[config.mk]
export PLATFORM = asap7
export DESIGN_NAME = lpif_ustrm_tx_shaper
export DESIGN_NICKNAME = d
export VERILOG_FILES = /design/src/rtl/lpif_ustrm_pkg.sv /design/src/rtl/lpif_ustrm_sfifo.sv /design/src/rtl/lpif_ustrm_tx_shaper.sv
export SDC_FILE = /design/constraint.sdc
export NUM_CORES = 1
export LEC_CHECK = 0
export BUFFER_PORTS_ARGS = -buffer_cell BUFx2_ASAP7_75t_R
export CORE_MARGIN = 2.5
export CORE_UTILIZATION = 56
export CORNER = BC
export DETAILED_ROUTE_END_ITERATION = 6
export GPL_TIMING_DRIVEN = 0
export HOLD_SLACK_MARGIN = 12.0
export PLACE_DENSITY = 0.87
export SYNTH_ARGS = -nofsm -noshare
export SYNTH_HDL_FRONTEND = slang
export SYNTH_SLANG_ARGS = --single-unit
[constraint.sdc]
# times in ps, capacitances in fF
create_clock -name clk_wr -period 191 [get_ports clk_wr]
set_input_delay 28.65 -clock clk_wr [delete_from_list [all_inputs] [get_ports clk_wr]]
set_output_delay 28.65 -clock clk_wr [all_outputs]
set_load 3 [all_outputs]
[src/rtl/lpif_ustrm_pkg.sv]
// Shared types for the LPIF upstream transmit shaper.
// Shaper FSM states, flit entry layout and LPIF state codes.
package lpif_ustrm_pkg;

  localparam int USTRM_DATA_W = 32;

  typedef enum logic [1:0] {
    OFFLINE,
    RUN,
    DRAIN,
    APPLY
  } shaper_st_t;

  typedef struct packed {
    logic [1:0]              protid;
    logic                    crc;
    logic                    crc_valid;
    logic [USTRM_DATA_W-1:0] data;
  } ustrm_entry_t;

  localparam logic [3:0] LPIF_RESET     = 4'h0;
  localparam logic [3:0] LPIF_ACTIVE    = 4'h1;
  localparam logic [3:0] LPIF_L1        = 4'h4;
  localparam logic [3:0] LPIF_L2        = 4'h8;
  localparam logic [3:0] LPIF_LINKRESET = 4'h9;
  localparam logic [3:0] LPIF_RETRAIN   = 4'hB;
  localparam logic [3:0] LPIF_DISABLED  = 4'hC;

endpackage

[src/rtl/lpif_ustrm_sfifo.sv]
// Synchronous FIFO for shaper flits.
// The head is read straight from storage, so it is visible the cycle after its write.
module lpif_ustrm_sfifo #(
  parameter int DEPTH = 8,
  parameter int W     = 36
) (
  input  logic                   clk,
  input  logic                   rst_n,
  input  logic                   push,
  input  logic                   pop,
  input  logic [W-1:0]           wdata,
  output logic [W-1:0]           rdata,
  output logic                   full,
  output logic                   empty,
  output logic [$clog2(DEPTH):0] level
);

  localparam int AW = $clog2(DEPTH);

  logic [W-1:0]  mem [DEPTH];
  logic [AW-1:0] wptr;
  logic [AW-1:0] rptr;

  always_ff @(posedge clk) begin
    if (push) mem[wptr] <= wdata;
  end

  // Pointers wrap naturally since DEPTH is a power of two.
  always_ff @(posedge clk) begin
    if (!rst_n) begin
      wptr  <= '0;
      rptr  <= '0;
      level <= '0;
    end else begin
      if (push) wptr <= wptr + 1'b1;
      if (pop)  rptr <= rptr + 1'b1;
      case ({push, pop})
        2'b10:   level <= level + 1'b1;
        2'b01:   level <= level - 1'b1;
        default: level <= level;
      endcase
    end
  end

  assign rdata = mem[rptr];
  assign full  = (level == (AW+1)'(DEPTH));
  assign empty = (level == '0);

endmodule

[src/rtl/lpif_ustrm_tx_shaper.sv]
// Upstream feeder for the LPIF slave link: buffers adapter flits
// and orders LPIF state changes behind queued data.
module lpif_ustrm_tx_shaper
  import lpif_ustrm_pkg::*;
#(
  parameter int DEPTH  = 8,
  parameter int DATA_W = 32
) (
  input  logic                   clk_wr,
  input  logic                   rst_wr_n,
  input  logic                   tx_online,
  input  logic                   usr_valid,
  output logic                   usr_ready,
  input  logic [DATA_W-1:0]      usr_data,
  input  logic [1:0]             usr_protid,
  input  logic                   usr_crc,
  input  logic                   usr_crc_valid,
  input  logic                   state_req,
  input  logic [3:0]             state_val,
  output logic                   state_ack,
  output logic [3:0]             ustrm_state,
  output logic [1:0]             ustrm_protid,
  output logic [DATA_W-1:0]      ustrm_data,
  output logic                   ustrm_dvalid,
  output logic                   ustrm_crc,
  output logic                   ustrm_crc_valid,
  output logic                   ustrm_valid,
  output logic [$clog2(DEPTH):0] fifo_level
);

  typedef struct packed {
    logic [1:0]        protid;
    logic              crc;
    logic              crc_valid;
    logic [DATA_W-1:0] data;
  } entry_t;

  shaper_st_t st;
  shaper_st_t st_nx;
  entry_t     wr_e;
  entry_t     rd_e;
  logic       full;
  logic       empty;
  logic       push;
  logic       pop;
  logic       apply;

  assign usr_ready = !full && (st != DRAIN) && (st != APPLY);
  assign push      = usr_valid && usr_ready;
  assign pop       = ((st == RUN) || (st == DRAIN)) && tx_online && !empty;
  assign wr_e      = '{usr_protid, usr_crc, usr_crc_valid, usr_data};

  lpif_ustrm_sfifo #(
    .DEPTH (DEPTH),
    .W     ($bits(entry_t))
  ) u_fifo (
    .clk   (clk_wr),
    .rst_n (rst_wr_n),
    .push  (push),
    .pop   (pop),
    .wdata (wr_e),
    .rdata (rd_e),
    .full  (full),
    .empty (empty),
    .level (fifo_level)
  );

  always_comb begin
    st_nx = st;
    unique case (st)
      OFFLINE: if (tx_online) st_nx = RUN;
      RUN: begin
        if (!tx_online)     st_nx = OFFLINE;
        else if (state_req) st_nx = DRAIN;
      end
      DRAIN: begin
        if (!tx_online)          st_nx = OFFLINE;
        else if (empty && !pop)  st_nx = APPLY;
      end
      APPLY: st_nx = RUN;
    endcase
  end

  // State and ack are registered on entry so both show during APPLY.
  assign apply = (st == DRAIN) && (st_nx == APPLY);

  always_ff @(posedge clk_wr) begin
    if (!rst_wr_n) begin
      st              <= OFFLINE;
      state_ack       <= 1'b0;
      ustrm_state     <= LPIF_RESET;
      ustrm_protid    <= '0;
      ustrm_data      <= '0;
      ustrm_dvalid    <= 1'b0;
      ustrm_crc       <= 1'b0;
      ustrm_crc_valid <= 1'b0;
      ustrm_valid     <= 1'b0;
    end else begin
      st              <= st_nx;
      state_ack       <= apply;
      ustrm_valid     <= tx_online && (st != OFFLINE);
      ustrm_dvalid    <= pop;
      ustrm_data      <= pop ? rd_e.data : '0;
      ustrm_crc       <= pop && rd_e.crc;
      ustrm_crc_valid <= pop && rd_e.crc_valid;
      if (pop)   ustrm_protid <= rd_e.protid;
      if (apply) ustrm_state  <= state_val;
    end
  end

endmodule

Yosys cells after proc, flatten, opt, wreduce, memory -nomap -nowiden
Memory sizes are Yosys's and may differ from the RTL's. A register that Yosys moved wholly into a read port is not among the register bits. Cells that the tools add are included.

Register bits after elaboration: 55. Memory bits (writable): 288. Input port bits: 45. Output and inout bits: 48. Memories: 1.

Memories: u_fifo.mem (depth 8, bits a word 36, rd ports 1, clocked after memory_dff 1, wr ports 1, RTL line lpif_ustrm_sfifo.sv:20) `logic [W-1:0] mem [DEPTH];`.

$add $sub $neg: 4. Equality and inequality tests: 9. Multiplexer cells: 11. Reductions and logical operators: 19.

Operators by type and width (count): logical AND 1 bit (10); two-way mux 2 bit (5); == test 2 bit, second input constant (4); case mux 2 bit (4 select lines) (1); case mux 4 bit (2 select lines) (1); adder 3 x 1 -> 3 bit, second input constant (2); two-way mux 3 bit (2); adder 4 x 1 -> 4 bit, second input constant (1); == test 2 x 1 -> 1 bit, second input constant (2); == test 4 bit, second input constant (1); zero test 4 bit (1); inequality test 2 bit, second input constant (2); nonzero test 2 bit (2); subtractor 4 x 1 -> 4 bit, second input constant (1); zero test 1 bit (3); zero test 2 bit (1); two-way mux 1 bit (2); AND reduction 2 bit (1); logical OR 1 bit (1).

Longest topological paths before layout
Gate-level depths: netlist of run 1.

Word-level depth: 11. Gate-level depth with buffers: 7. Gate-level depth less buffers: 4.

Cells and area by module
From an unflattened synthesis of run 1, not the netlist that was laid out.

Cell total of the unflattened synthesis: 1724. Area, all modules: 224.182 um^2.

Modules (own cells, without submodules): lpif_ustrm_sfifo (times used 1, cells an instance 1566, area each 202.560 um^2); lpif_ustrm_tx_shaper (times used 1, cells an instance 158, area each 21.622 um^2).

Worst setup path after synthesis of run 1
OpenSTA, ideal clock, no wires.

Path kind: reg-to-reg. Start point: reg st[1]. End point: mem u_fifo.mem[1][10]. Library setup time: 15.0 ps. Arrival time: 171.9 ps. Required time: 176.0 ps. Path slack: 4.0 ps. Cell stages (with the launch flop): 8. Buffers on the path: 3. Path through: DFFHQNx1 BUFx6f AND2x4 OA31x2 AND3x1 BUFx3 BUFx6f OA21x2.

Cells in the longest elaborated chain, start to end: 6. Elaborated cells on any way between the ends: 7.

RTL lines: from (decl) (RTL line lpif_ustrm_tx_shaper.sv:38) `shaper_st_t st;`; from (signal assigned) (RTL line lpif_ustrm_tx_shaper.sv:99) `st <= st_nx;`; inequality test 2 bit (RTL line lpif_ustrm_tx_shaper.sv:48) `assign usr_ready = !full && (st != DRAIN) && (st != APPLY);`; logical AND 1 bit (RTL line lpif_ustrm_tx_shaper.sv:48); logical AND 1 bit * (RTL line lpif_ustrm_tx_shaper.sv:48); logical AND 1 bit * (RTL line lpif_ustrm_tx_shaper.sv:49) `assign push = usr_valid && usr_ready;`; two-way mux 1 bit * (RTL line lpif_ustrm_sfifo.sv:25) `if (push) mem[wptr] <= wdata;`; two-way mux 1 bit (not written as such) * (RTL line lpif_ustrm_sfifo.sv:25); to (decl) (RTL line lpif_ustrm_sfifo.sv:20).

Mark *: on every way between the ends. The rest lies on a longest branch, timed or not.

Worst setup path in the final report of run 1
Start point: reg u_fifo.level[0]. End point: out usr_ready.

Cells in the longest elaborated chain, start to end: 4.

RTL lines: from (decl) (RTL line lpif_ustrm_sfifo.sv:15) `output logic [$clog2(DEPTH):0] level`; from (signal assigned) (RTL line lpif_ustrm_sfifo.sv:38) `2'b10: level <= level + 1'b1;`; from (signal assigned) (RTL line lpif_ustrm_sfifo.sv:39) `2'b01: level <= level - 1'b1;`; from (signal assigned) (RTL line lpif_ustrm_sfifo.sv:40) `default: level <= level;`; == test 4 bit (RTL line lpif_ustrm_sfifo.sv:46) `assign full = (level == (AW+1)'(DEPTH));`; zero test 1 bit (RTL line lpif_ustrm_tx_shaper.sv:48); logical AND 1 bit (2 in series) (RTL line lpif_ustrm_tx_shaper.sv:48); to (decl) (RTL line lpif_ustrm_tx_shaper.sv:13) `output logic usr_ready,`.

Every way passes these cells.

==> impl_metrics.json, run 1 <==
{
  "final_layout_size_suffix_gt1_share_pct": 43.0,
  "hold_slack_ps": 14.9,
  "wirelength_mm": 7.09,
  "synth_common_cells": "346 x DFFHQNx1, 337 x INVx1, 158 x NAND2x1",
  "grt_pass1_wl_mm": 9.93,
  "crit_type": "register to output port",
  "grt_pass1_vias": 17741,
  "clkLatencyLatePin_ps": 75,
  "avgSynthCellArea_um2": 0.124,
  "synth_area_leaders": "DFFHQNx1 42%, OA211x2 7.3%, OA21x2 6.3%",
  "n_fill_cell": 1893,
  "finalCritPeriodShare_pct": 111,
  "die_area_um2": 661,
  "p_leak_nw": 199,
  "p_comb_share_pct": 23.9,
  "syn_to_final_growth_pct": 18.5,
  "ys_seq_elements": 346,
  "wl_per_cell_um": 2.90,
  "start_util_pct": 57.5,
  "power.switching_mw": 2.12,
  "vias": 20454,
  "die_x_um": 25.7,
  "cts_buffers": 40,
  "yosys.area.top_type_share_pct": 42.0,
  "crit_path_max_fanout": 2,
  "violations": "setup timing",
  "fin_skew_ps": 4.36,
  "seq_area_frac_synth_pct": 42.0,
  "timing.final.ws_setup_ps": -20.8,
  "relSlewSlack_pct": 76.8,
  "clk_pin_slew_ps": 13,
  "worstPathArrival_ps": 183,
  "status": "finished, violations left",
  "numPortBuffers": 90,
  "overflow": 0,
  "fin_util_pct": 68.1,
  "worst_slew_pin_slew_ps": 74.3,
  "clk_path_buf_depth": 3,
  "first_pass_iters": 4,
  "antennaDiodeCount": 0,
  "endpoint_kind": "output port",
  "period_minus_slack_ps": 212,
  "ys.flop_type": "DFFHQNx1",
  "coreArea_um2": 418,
  "drcViolationCount": 0,
  "fin_tns_setup_ps": -3085,
  "rows": 75,
  "clock-sinks": 346,
  "grtUsageTotal_pct": 11.6,
  "io_pins": 93,
  "synth_nets": 1982,
  "fmax_mhz": 4720,
  "hold_path.class": "input pin to register",
  "setup_viol": 327,
  "multi_input_area_um2": 108,
  "slowest_stage": "DFFHQNx1",
  "p_per_area_nw_per_um2": 28300,
  "drtIter0Drc": 666,
  "p_int_mw": 5.94,
  "critical-path-top-delay-family": "simple AND/OR/NAND/NOR gates",
  "fin_nets": 2311,
  "vias_per_cell": 8.37,
  "cp_slowest_stage_delay_ps": 42,
  "switching_share_pct": 26.3,
  "required_ps": 162,
  "cts_tree": "built",
  "power_mw": 8.06,
  "regArea_um2": 101,
  "syn-instance-count": 1937,
  "gp_congestion": 0.637,
  "synthArstFlopShare_pct": 0,
  "hold_viol": 0,
  "synth_cell_types": 35,
  "slew_viol_final": 0,
  "yosysWarnings": 1,
  "start_kind": "register",
  "final_antenna_net_count": 0,
  "vdd_drop_max_mv": 9.80,
  "rsz0062_at_grt": "yes",
  "root_buffer": "BUFx4",
  "cp_cell_sequence": "AND2x2, AND3x4, NOR2x1, BUFx3",
  "die-height_um": 25.7,
  "hpwl_mm": 4.56,
  "path_buf_inv": 1,
  "max-cap-violations": 0,
  "synth_area_leader_cell": "DFFHQNx1",
  "seqPwrFrac_pct": 48.3,
  "grt_max_degree": 13,
  "synth.most_common_cell": "DFFHQNx1",
  "synth_area_um2": 240,
  "htree_levels": 2,
  "clkPwrFrac_pct": 27.8
}
[layout by cell type (no fill, tap or decap), types with 53 or more instances in the layout]
cell type	n
DFFHQNx1	345
BUFx2	336
INVx1	333
NAND2x1	155
OA211x2	151
OA21x2	148
AND4x1	145
OR4x1	144
AO21x2	100
OR3x1	78
BUFx6f	53
[worst reg2reg max path: stages (launching register included)]
cell	delay (ps)
DFFHQNx1	41
BUFx3	20
NAND2x2	12
OA31x2	33
BUFx6f	22
BUFx12f	16
BUFx12f	19
AND4x1	24
AO21x2	13
[logic make-up (layout without fill, tap and decap cells)]
group                     after synthesis  count (layout)  synth area share, %
AOI/OAI and AO/OA                     463             464                 20.7
xor gates and xnor gates                5               5                0.334
buffers and inverters                 528             885                 13.4
DFF                                   346             346                 42.0
and+or+nand+nor                       595             595                 23.5
[per-stage QoR]
step	instances	cell area [µm²]	setup WS [ps]
after floorplan	1937	240	4.02
after global placement	2177	251	-13.1
after detailed placement	2177	251	-15.9
after CTS	2402	275	-20.1
after global routing	2445	284	-26.4
final	2445	284	-20.8
[power by group through the flow]
stage / registers (mW) / clock network [mW] / logic (mW)
finish: 3.89 / 2.24 / 1.93
floorplan: 3.95 / 0 / 1.49
global placement: 3.97 / 0 / 1.68
global route: 3.91 / 2.31 / 1.98
CTS: 3.89 / 2.22 / 1.82
detailed placement: 3.98 / 0 / 1.71
[worst paths after layout]
kind | startpoint | to | slack [ps] | cells past startpoint
worst max-delay path | u_fifo.level[0] | usr_ready | -21 | 4
worst max register to register | u_fifo.level[0] | u_fifo.mem[4][6] | -18 | 8
worst min-delay path | usr_data[21] | u_fifo.mem[6][21] | 15 | 5
worst min register to register | u_fifo.mem[0][11] | u_fifo.mem[0][11] | 39 | 1
[layer usage]
layer | wire, µm | share of wire [%] | vias to the layer above | GRT usage, %
M4 | 1360 | 19 | 285 | 5.10
M3 | 3360 | 47 | 2329 | 23.2
M7 | 1 | 0.014 | - | 0.0252
M1 | - | - | 7315 | -
M6 | 13 | 0.18 | 2 | 0
M5 | 245 | 3.5 | 17 | 2.72
M2 | 2110 | 30 | 10506 | 25.5
[what timing repair did]
| action | in CTS | in global routing |
|---|---|---|
| endpoints found under the setup margin | 295 | 315 |
| endpoints found under the hold margin | 332 | 1 |
| hold buffers | 131 | 1 |
| pin swaps | 7 | 20 |
| cloned | 9 | 19 |
| setup buffers | 14 | 23 |
| gates resized for setup | 86 | 131 |
[state kept, by name (all words and copies together), names as in the netlist, named ones only]
register	flops
u_fifo.mem	288
ustrm_data	32
u_fifo.level	4
ustrm_state	4
u_fifo.rptr	3
u_fifo.wptr	3
st	2
ustrm_protid	2
state_ack	1
ustrm_crc	1
ustrm_crc_valid	1
ustrm_dvalid	1
ustrm_valid	1
[final cells by class]
cell class / count / area share, %
multi-input combinational: 1064 / 37.8
sequential: 346 / 35.5
timing repair buffer: 286 / 8.97
buffer: 187 / 7.35
inverter: 341 / 5.32
clock buffer: 70 / 3.46
tap: 150 / 1.54
clock inverter: 1 / 0.0256
(Power assumes the default switching activity.)
==> inputs of run 2 (changes only) <==
- ABC_AREA: not set -> 1
- CORE_ASPECT_RATIO: not set -> 1.5
- CORE_UTILIZATION: 56 -> 55
- PLACE_DENSITY: 0.87 -> 0.86
==> run 2 against run 1 <==
The run still ends with setup timing unresolved. Setup slack got worse by 18 ps. Total power down 7.3%. Non-clock buffer count is 28 lower. Routed wire length down 14%. Die area is 5.7% lower. Worst hold slack gained 1.5 ps. Critical endpoint is now u_fifo.mem[1][25].
==> impl_metrics.json, run 2 <==
{
  "rows": 89,
  "seq_area_frac_synth_pct": 46.4,
  "wirelength_mm": 6.10,
  "grt_max_degree": 29,
  "synth_area_leaders": "DFFHQNx1 46%, AO21x1 17%, OA21x2 10%",
  "drcViolationCount": 0,
  "clk_pin_slew_ps": 22,
  "endpoint_kind": "register",
  "fin_skew_ps": 8.73,
  "ys.flop_type": "DFFHQNx1",
  "period_minus_slack_ps": 230,
  "fin_area_um2": 275,
  "multi_input_area_um2": 109,
  "place_area_um2": 231,
  "numPortBuffers": 91,
  "crit_type": "register to register",
  "synth_nets": 1747,
  "fin_util_pct": 70.9,
  "vias": 16932,
  "antennaDiodeCount": 0,
  "grt_pass1_vias": 15292,
  "syn-instance-count": 1702,
  "start_kind": "register",
  "p_leak_nw": 210,
  "synth_cell_types": 23,
  "cp_slowest_stage_delay_ps": 40,
  "worstPathArrival_ps": 291,
  "relSlewSlack_pct": 72.0,
  "syn_to_final_growth_pct": 26.6,
  "die_area_um2": 623,
  "regArea_um2": 101,
  "fmax_mhz": 4350,
  "hpwl_mm": 3.56,
  "cp_cell_sequence": "BUFx3, INVx3, NOR2x1, AOI21x1, NAND2x2, NOR2x2, BUFx3, NAND2x2, BUFx6f, NOR2x1, AO21x1",
  "n_fill_cell": 1566,
  "final_antenna_net_count": 0,
  "final_layout_size_suffix_gt1_share_pct": 42.9,
  "hold_path.class": "input pin to register",
  "slowest_stage": "DFFHQNx1",
  "grt_pass1_wl_mm": 8.40,
  "finalCritPeriodShare_pct": 120,
  "synth_area_um2": 217,
  "largest_reg_flops": 288,
  "yosys.area.top_type_share_pct": 46.4,
  "violations": "setup timing",
  "timing.final.ws_setup_ps": -39.1,
  "final_common_cell": "AO21x1",
  "start_util_pct": 56.0,
  "max-cap-violations": 0,
  "root_buffer": "BUFx8",
  "gp_congestion": 0.602,
  "die_x_um": 21.2,
  "die-height_um": 29.3,
  "status": "finished, violations left",
  "cts_tree": "built",
  "cts_buffers": 17,
  "first_pass_iters": 4,
  "synth_common_cells": "425 x AO21x1, 346 x DFFHQNx1, 233 x NAND2x1",
  "largest_registers": "u_fifo.mem: 288 flops, ustrm_data: 32 flops",
  "slew_viol_final": 0,
  "fin_nets": 2100,
  "clock-sinks": 346,
  "regMostFlops": "u_fifo.mem",
  "synthArstFlopShare_pct": 0,
  "wl_per_cell_um": 2.72,
  "vias_per_cell": 7.56,
  "yosysWarnings": 1,
  "p_per_area_nw_per_um2": 27200,
  "ys_seq_elements": 346,
  "avgSynthCellArea_um2": 0.128,
  "io_pins": 93,
  "crit_path_max_fanout": 6,
  "vdd_drop_max_mv": 15.1,
  "clkLatencyLatePin_ps": 69,
  "hold_viol": 0,
  "coreArea_um2": 388,
  "worst_slew_pin_slew_ps": 89.4,
  "required_ps": 252,
  "overflow": 0,
  "htree_levels": 1,
  "clk_path_buf_depth": 3,
  "drtIter0Drc": 356,
  "synth_area_leader_cell": "DFFHQNx1",
  "grtUsageTotal_pct": 10.4,
  "rsz0062_at_grt": "yes",
  "setup_viol": 329,
  "synth.most_common_cell": "AO21x1",
  "final_cell_mix": "425 x AO21x1, 343 x DFFHQNx1, 263 x BUFx2, 223 x OA21x2, 162 x INVx1"
}
## run 2: cell count changes after synthesis, moves of 91 or more
cell,previous run,this run
AO21x1,47,425
INVx1,337,168
OA211x2,151,1
AND4x1,146,0
OR4x1,145,3
AO21x2,100,0
NOR2x1,2,93
## run 2: cell families (layout without fill, tap and decap cells)
group                  Yosys count  after routing  share of synthesized area [%]
buffers and inverters          288            643                           7.83
flip-flops                     346            346                           46.4
AND/OR/NAND/NOR                364            370                           15.1
AO/OA/AOI/OAI                  704            704                           30.6
## run 2: area by class of cell
cell class / count / area share, %
Buffer: 114 / 5.16
Clock buffer: 24 / 2.29
Clock inverter: 3 / 0.201
Inverter: 171 / 2.80
Multi-Input combinational cell: 1074 / 39.7
Sequential cell: 346 / 36.7
Tap cell: 178 / 1.89
Timing Repair Buffer: 331 / 11.3
## run 2: where the power goes
part           leakage [nW]  switching, mW  internal, mW
Clock                  6.49          0.948         0.936
Combinational           154          0.723          1.00
Sequential             49.9          0.343          3.52
Total                   210           2.01          5.45
## run 2: per-stage QoR
step                      setup slack [ps]  cells  total power, mW  hold slack [ps]  setup TNS, ps
after CTS                            -29.0   2208             7.32             13.1          -6671
after detailed placement             -48.3   1971             5.35             44.0         -12714
after global routing                 -39.2   2241             7.59             16.1          -9968
final                                -39.1   2241             7.47             16.4          -9126
after floorplan                      -31.2   1702             5.16             34.2          -7860
after global placement               -47.1   1971             5.32             44.1         -11986
## run 2: metal layers
layer	wire length [µm]	global-route usage (%)
M6	0	0
M4	711	2.16
M7	9	0
M3	3300	24.4
M5	309	3.27
M2	1760	20.2
## run 2: worst max-delay path: cells and delay by family, from the launching register on
family,cells,cell delay [ps]
compound gates,2,29
flops,1,40
simple gates,5,79
buf+inv,4,65
## run 2: path summary, 6_finish.rpt
check                     from                end  slack, ps  cells past startpoint
max            u_fifo.level[2]  u_fifo.mem[1][25]        -39                     11
min                   rst_wr_n    u_fifo.level[3]         16                      6
max reg2reg    u_fifo.level[2]  u_fifo.mem[1][25]        -39                     11
min reg2reg  u_fifo.mem[7][29]  u_fifo.mem[7][29]         45                      2
## run 2: timing repair
item | CTS | global route
setup buffers | 50 | 26
hold buffers | 132 | 0
endpoints found under the hold margin | 311 | 0
resized for setup | 193 | 174
endpoints found under the setup margin | 331 | 341
cloned | 30 | 14
pin swaps | 15 | 27
==> inputs of run 3 (changes only) <==
- CORE_UTILIZATION: 55 -> 50
- PLACE_DENSITY: 0.86 -> 0.8
==> run 3 against run 2 <==
The run still ends with setup timing unresolved. Total power increased by 2.6%. Critical endpoint is now u_fifo.mem[4][28]. Cell area rose by 1.1%. Core utilization decreased by 5.6 points. Sequential cell count unchanged. Register-to-register slack about the same. Die area increased by 7.9%. Sequential power increased by 1%. Critical path type unchanged.
==> impl_metrics.json, run 3 (synthesized netlist as in run 2, its figures left out) <==
{
  "die_area_um2": 672,
  "final_layout_size_suffix_gt1_share_pct": 44.8,
  "vias_per_cell": 7.25,
  "status": "finished, violations left",
  "max-cap-violations": 0,
  "overflow": 0,
  "period_minus_slack_ps": 229,
  "hold_path.class": "input pin to register",
  "numPortBuffers": 91,
  "rsz0062_at_grt": "yes",
  "die_x_um": 22.0,
  "setup_viol": 333,
  "drtIter0Drc": 346,
  "rows": 93,
  "final_antenna_net_count": 0,
  "place_ws_ps": -50.5,
  "wirelength_mm": 5.86,
  "finalCritPeriodShare_pct": 120,
  "power_mw": 7.67,
  "critPathLaunch": "u_fifo.level[0]",
  "hpwl_mm": 3.60,
  "hold_start": "state_req",
  "regMostFlops": "u_fifo.mem",
  "coreArea_um2": 426,
  "r2r_start": "u_fifo.level[0]",
  "worstPathArrival_ps": 289,
  "required_ps": 250,
  "syn_to_final_growth_pct": 28.0,
  "cts_buffers": 17,
  "vias": 16356,
  "gp_congestion": 0.585,
  "start_util_pct": 51.0,
  "timing.final.ws_setup_ps": -38.4,
  "crit_path_max_fanout": 8,
  "hold_viol": 0,
  "grt_max_degree": 30,
  "drcViolationCount": 0,
  "fin_util_pct": 65.3,
  "p_leak_nw": 213,
  "largest_reg_flops": 288,
  "worst_slew_pin_slew_ps": 101,
  "final_common_cell": "AO21x1",
  "n_fill_cell": 1901,
  "fin_skew_ps": 6.53,
  "root_buffer": "BUFx8",
  "fin_nets": 2104,
  "grt_pass1_vias": 15217,
  "htree_levels": 1,
  "ff2ff_path_depth": 11,
  "worstHoldPathCells": 6,
  "crit_type": "register to register",
  "grt.m2_usage_pct": 19.4,
  "wl_per_cell_um": 2.60,
  "endpoint_kind": "register",
  "violations": "setup timing",
  "fmax_mhz": 4360,
  "grtUsageTotal_pct": 9.90,
  "largest_registers": "u_fifo.mem: 288 flops, ustrm_data: 32 flops",
  "m3_usage_pct": 22.9,
  "final_cell_mix": "425 x AO21x1, 343 x DFFHQNx1, 264 x BUFx2, 223 x OA21x2, 161 x NAND2x2",
  "io_pins": 93,
  "slew_viol_final": 0,
  "clkLatencyLatePin_ps": 67,
  "cts_tree": "built",
  "clk_path_buf_depth": 3,
  "relSlewSlack_pct": 68.5,
  "vdd_drop_max_mv": 11.7,
  "clk_pin_slew_ps": 15,
  "die-height_um": 30.5,
  "m4_usage_pct": 2.27,
  "antennaDiodeCount": 0,
  "start_kind": "register",
  "grt_pass1_wl_mm": 8.42,
  "grt_busiest_layer": "M3",
  "clock-sinks": 346,
  "first_pass_iters": 4,
  "p_per_area_nw_per_um2": 27600
}
-- run 3: repair_timing --
item,CTS,global route
setup buffers,41,25
hold buffers,134,0
pin swaps,17,26
hold endpoints to repair,311,0
gates resized for setup,206,201
gates cloned,42,10
setup endpoints to repair,331,338
-- run 3: through the flow --
stage               instance area [µm²]  TNS (ps)  cells  hold slack (ps)
global route                        278    -10094   2255             13.5
CTS                                 265     -7200   2225             12.3
detailed placement                  232    -13294   1979             44.0
global placement                    232    -12483   1979             44.1
finish                              278     -8784   2255             15.5
floorplan                           220     -7860   1702             34.2
-- run 3: report_power, final --
part / internal, mW / switching (mW) / total [mW]
sequential: 3.52 / 0.389 / 3.91
clock: 1.02 / 0.972 / 1.99
combinational: 1.06 / 0.710 / 1.77
total: 5.59 / 2.07 / 7.67
-- run 3: metal layers --
layer | up-vias | part of all wire, % | wire (µm)
M3 | 1104 | 55 | 3210
M1 | 6275 | - | -
M6 | 0 | 0 | 0
M2 | 8810 | 31 | 1800
M5 | 2 | 3.7 | 216
M4 | 165 | 11 | 637
M7 | - | 0 | 0
-- run 3: final timing paths --
kind                             to  slack [ps]
setup / recovery  u_fifo.mem[4][28]         -38
hold / removal                st[1]          15
setup reg to reg  u_fifo.mem[4][28]         -38
hold reg to reg   u_fifo.mem[7][29]          45
-- run 3: cell type report --
cell class	instances	area, µm²	share of cell area, %
timing repair buffer	332	31.0	11.1
sequential	346	101	36.3
clock buffer	23	6.66	2.40
multi-input combinational	1077	111	40.0
inverter	171	7.80	2.81
buffer	114	14.1	5.09
tap	186	5.42	1.95
clock inverter	6	0.758	0.273
-- run 3: worst max-delay path: stages, from the launching register on --
cell and delay, ps:
DFFHQNx1 46, NAND2x2 16, INVx2 8, AOI21x1 16, NAND2x2 15, NOR2x2 15, BUFx6f 17, NAND2x2 9
BUFx12f 16, BUFx12f 22, NAND2x2 9, OA21x2 16
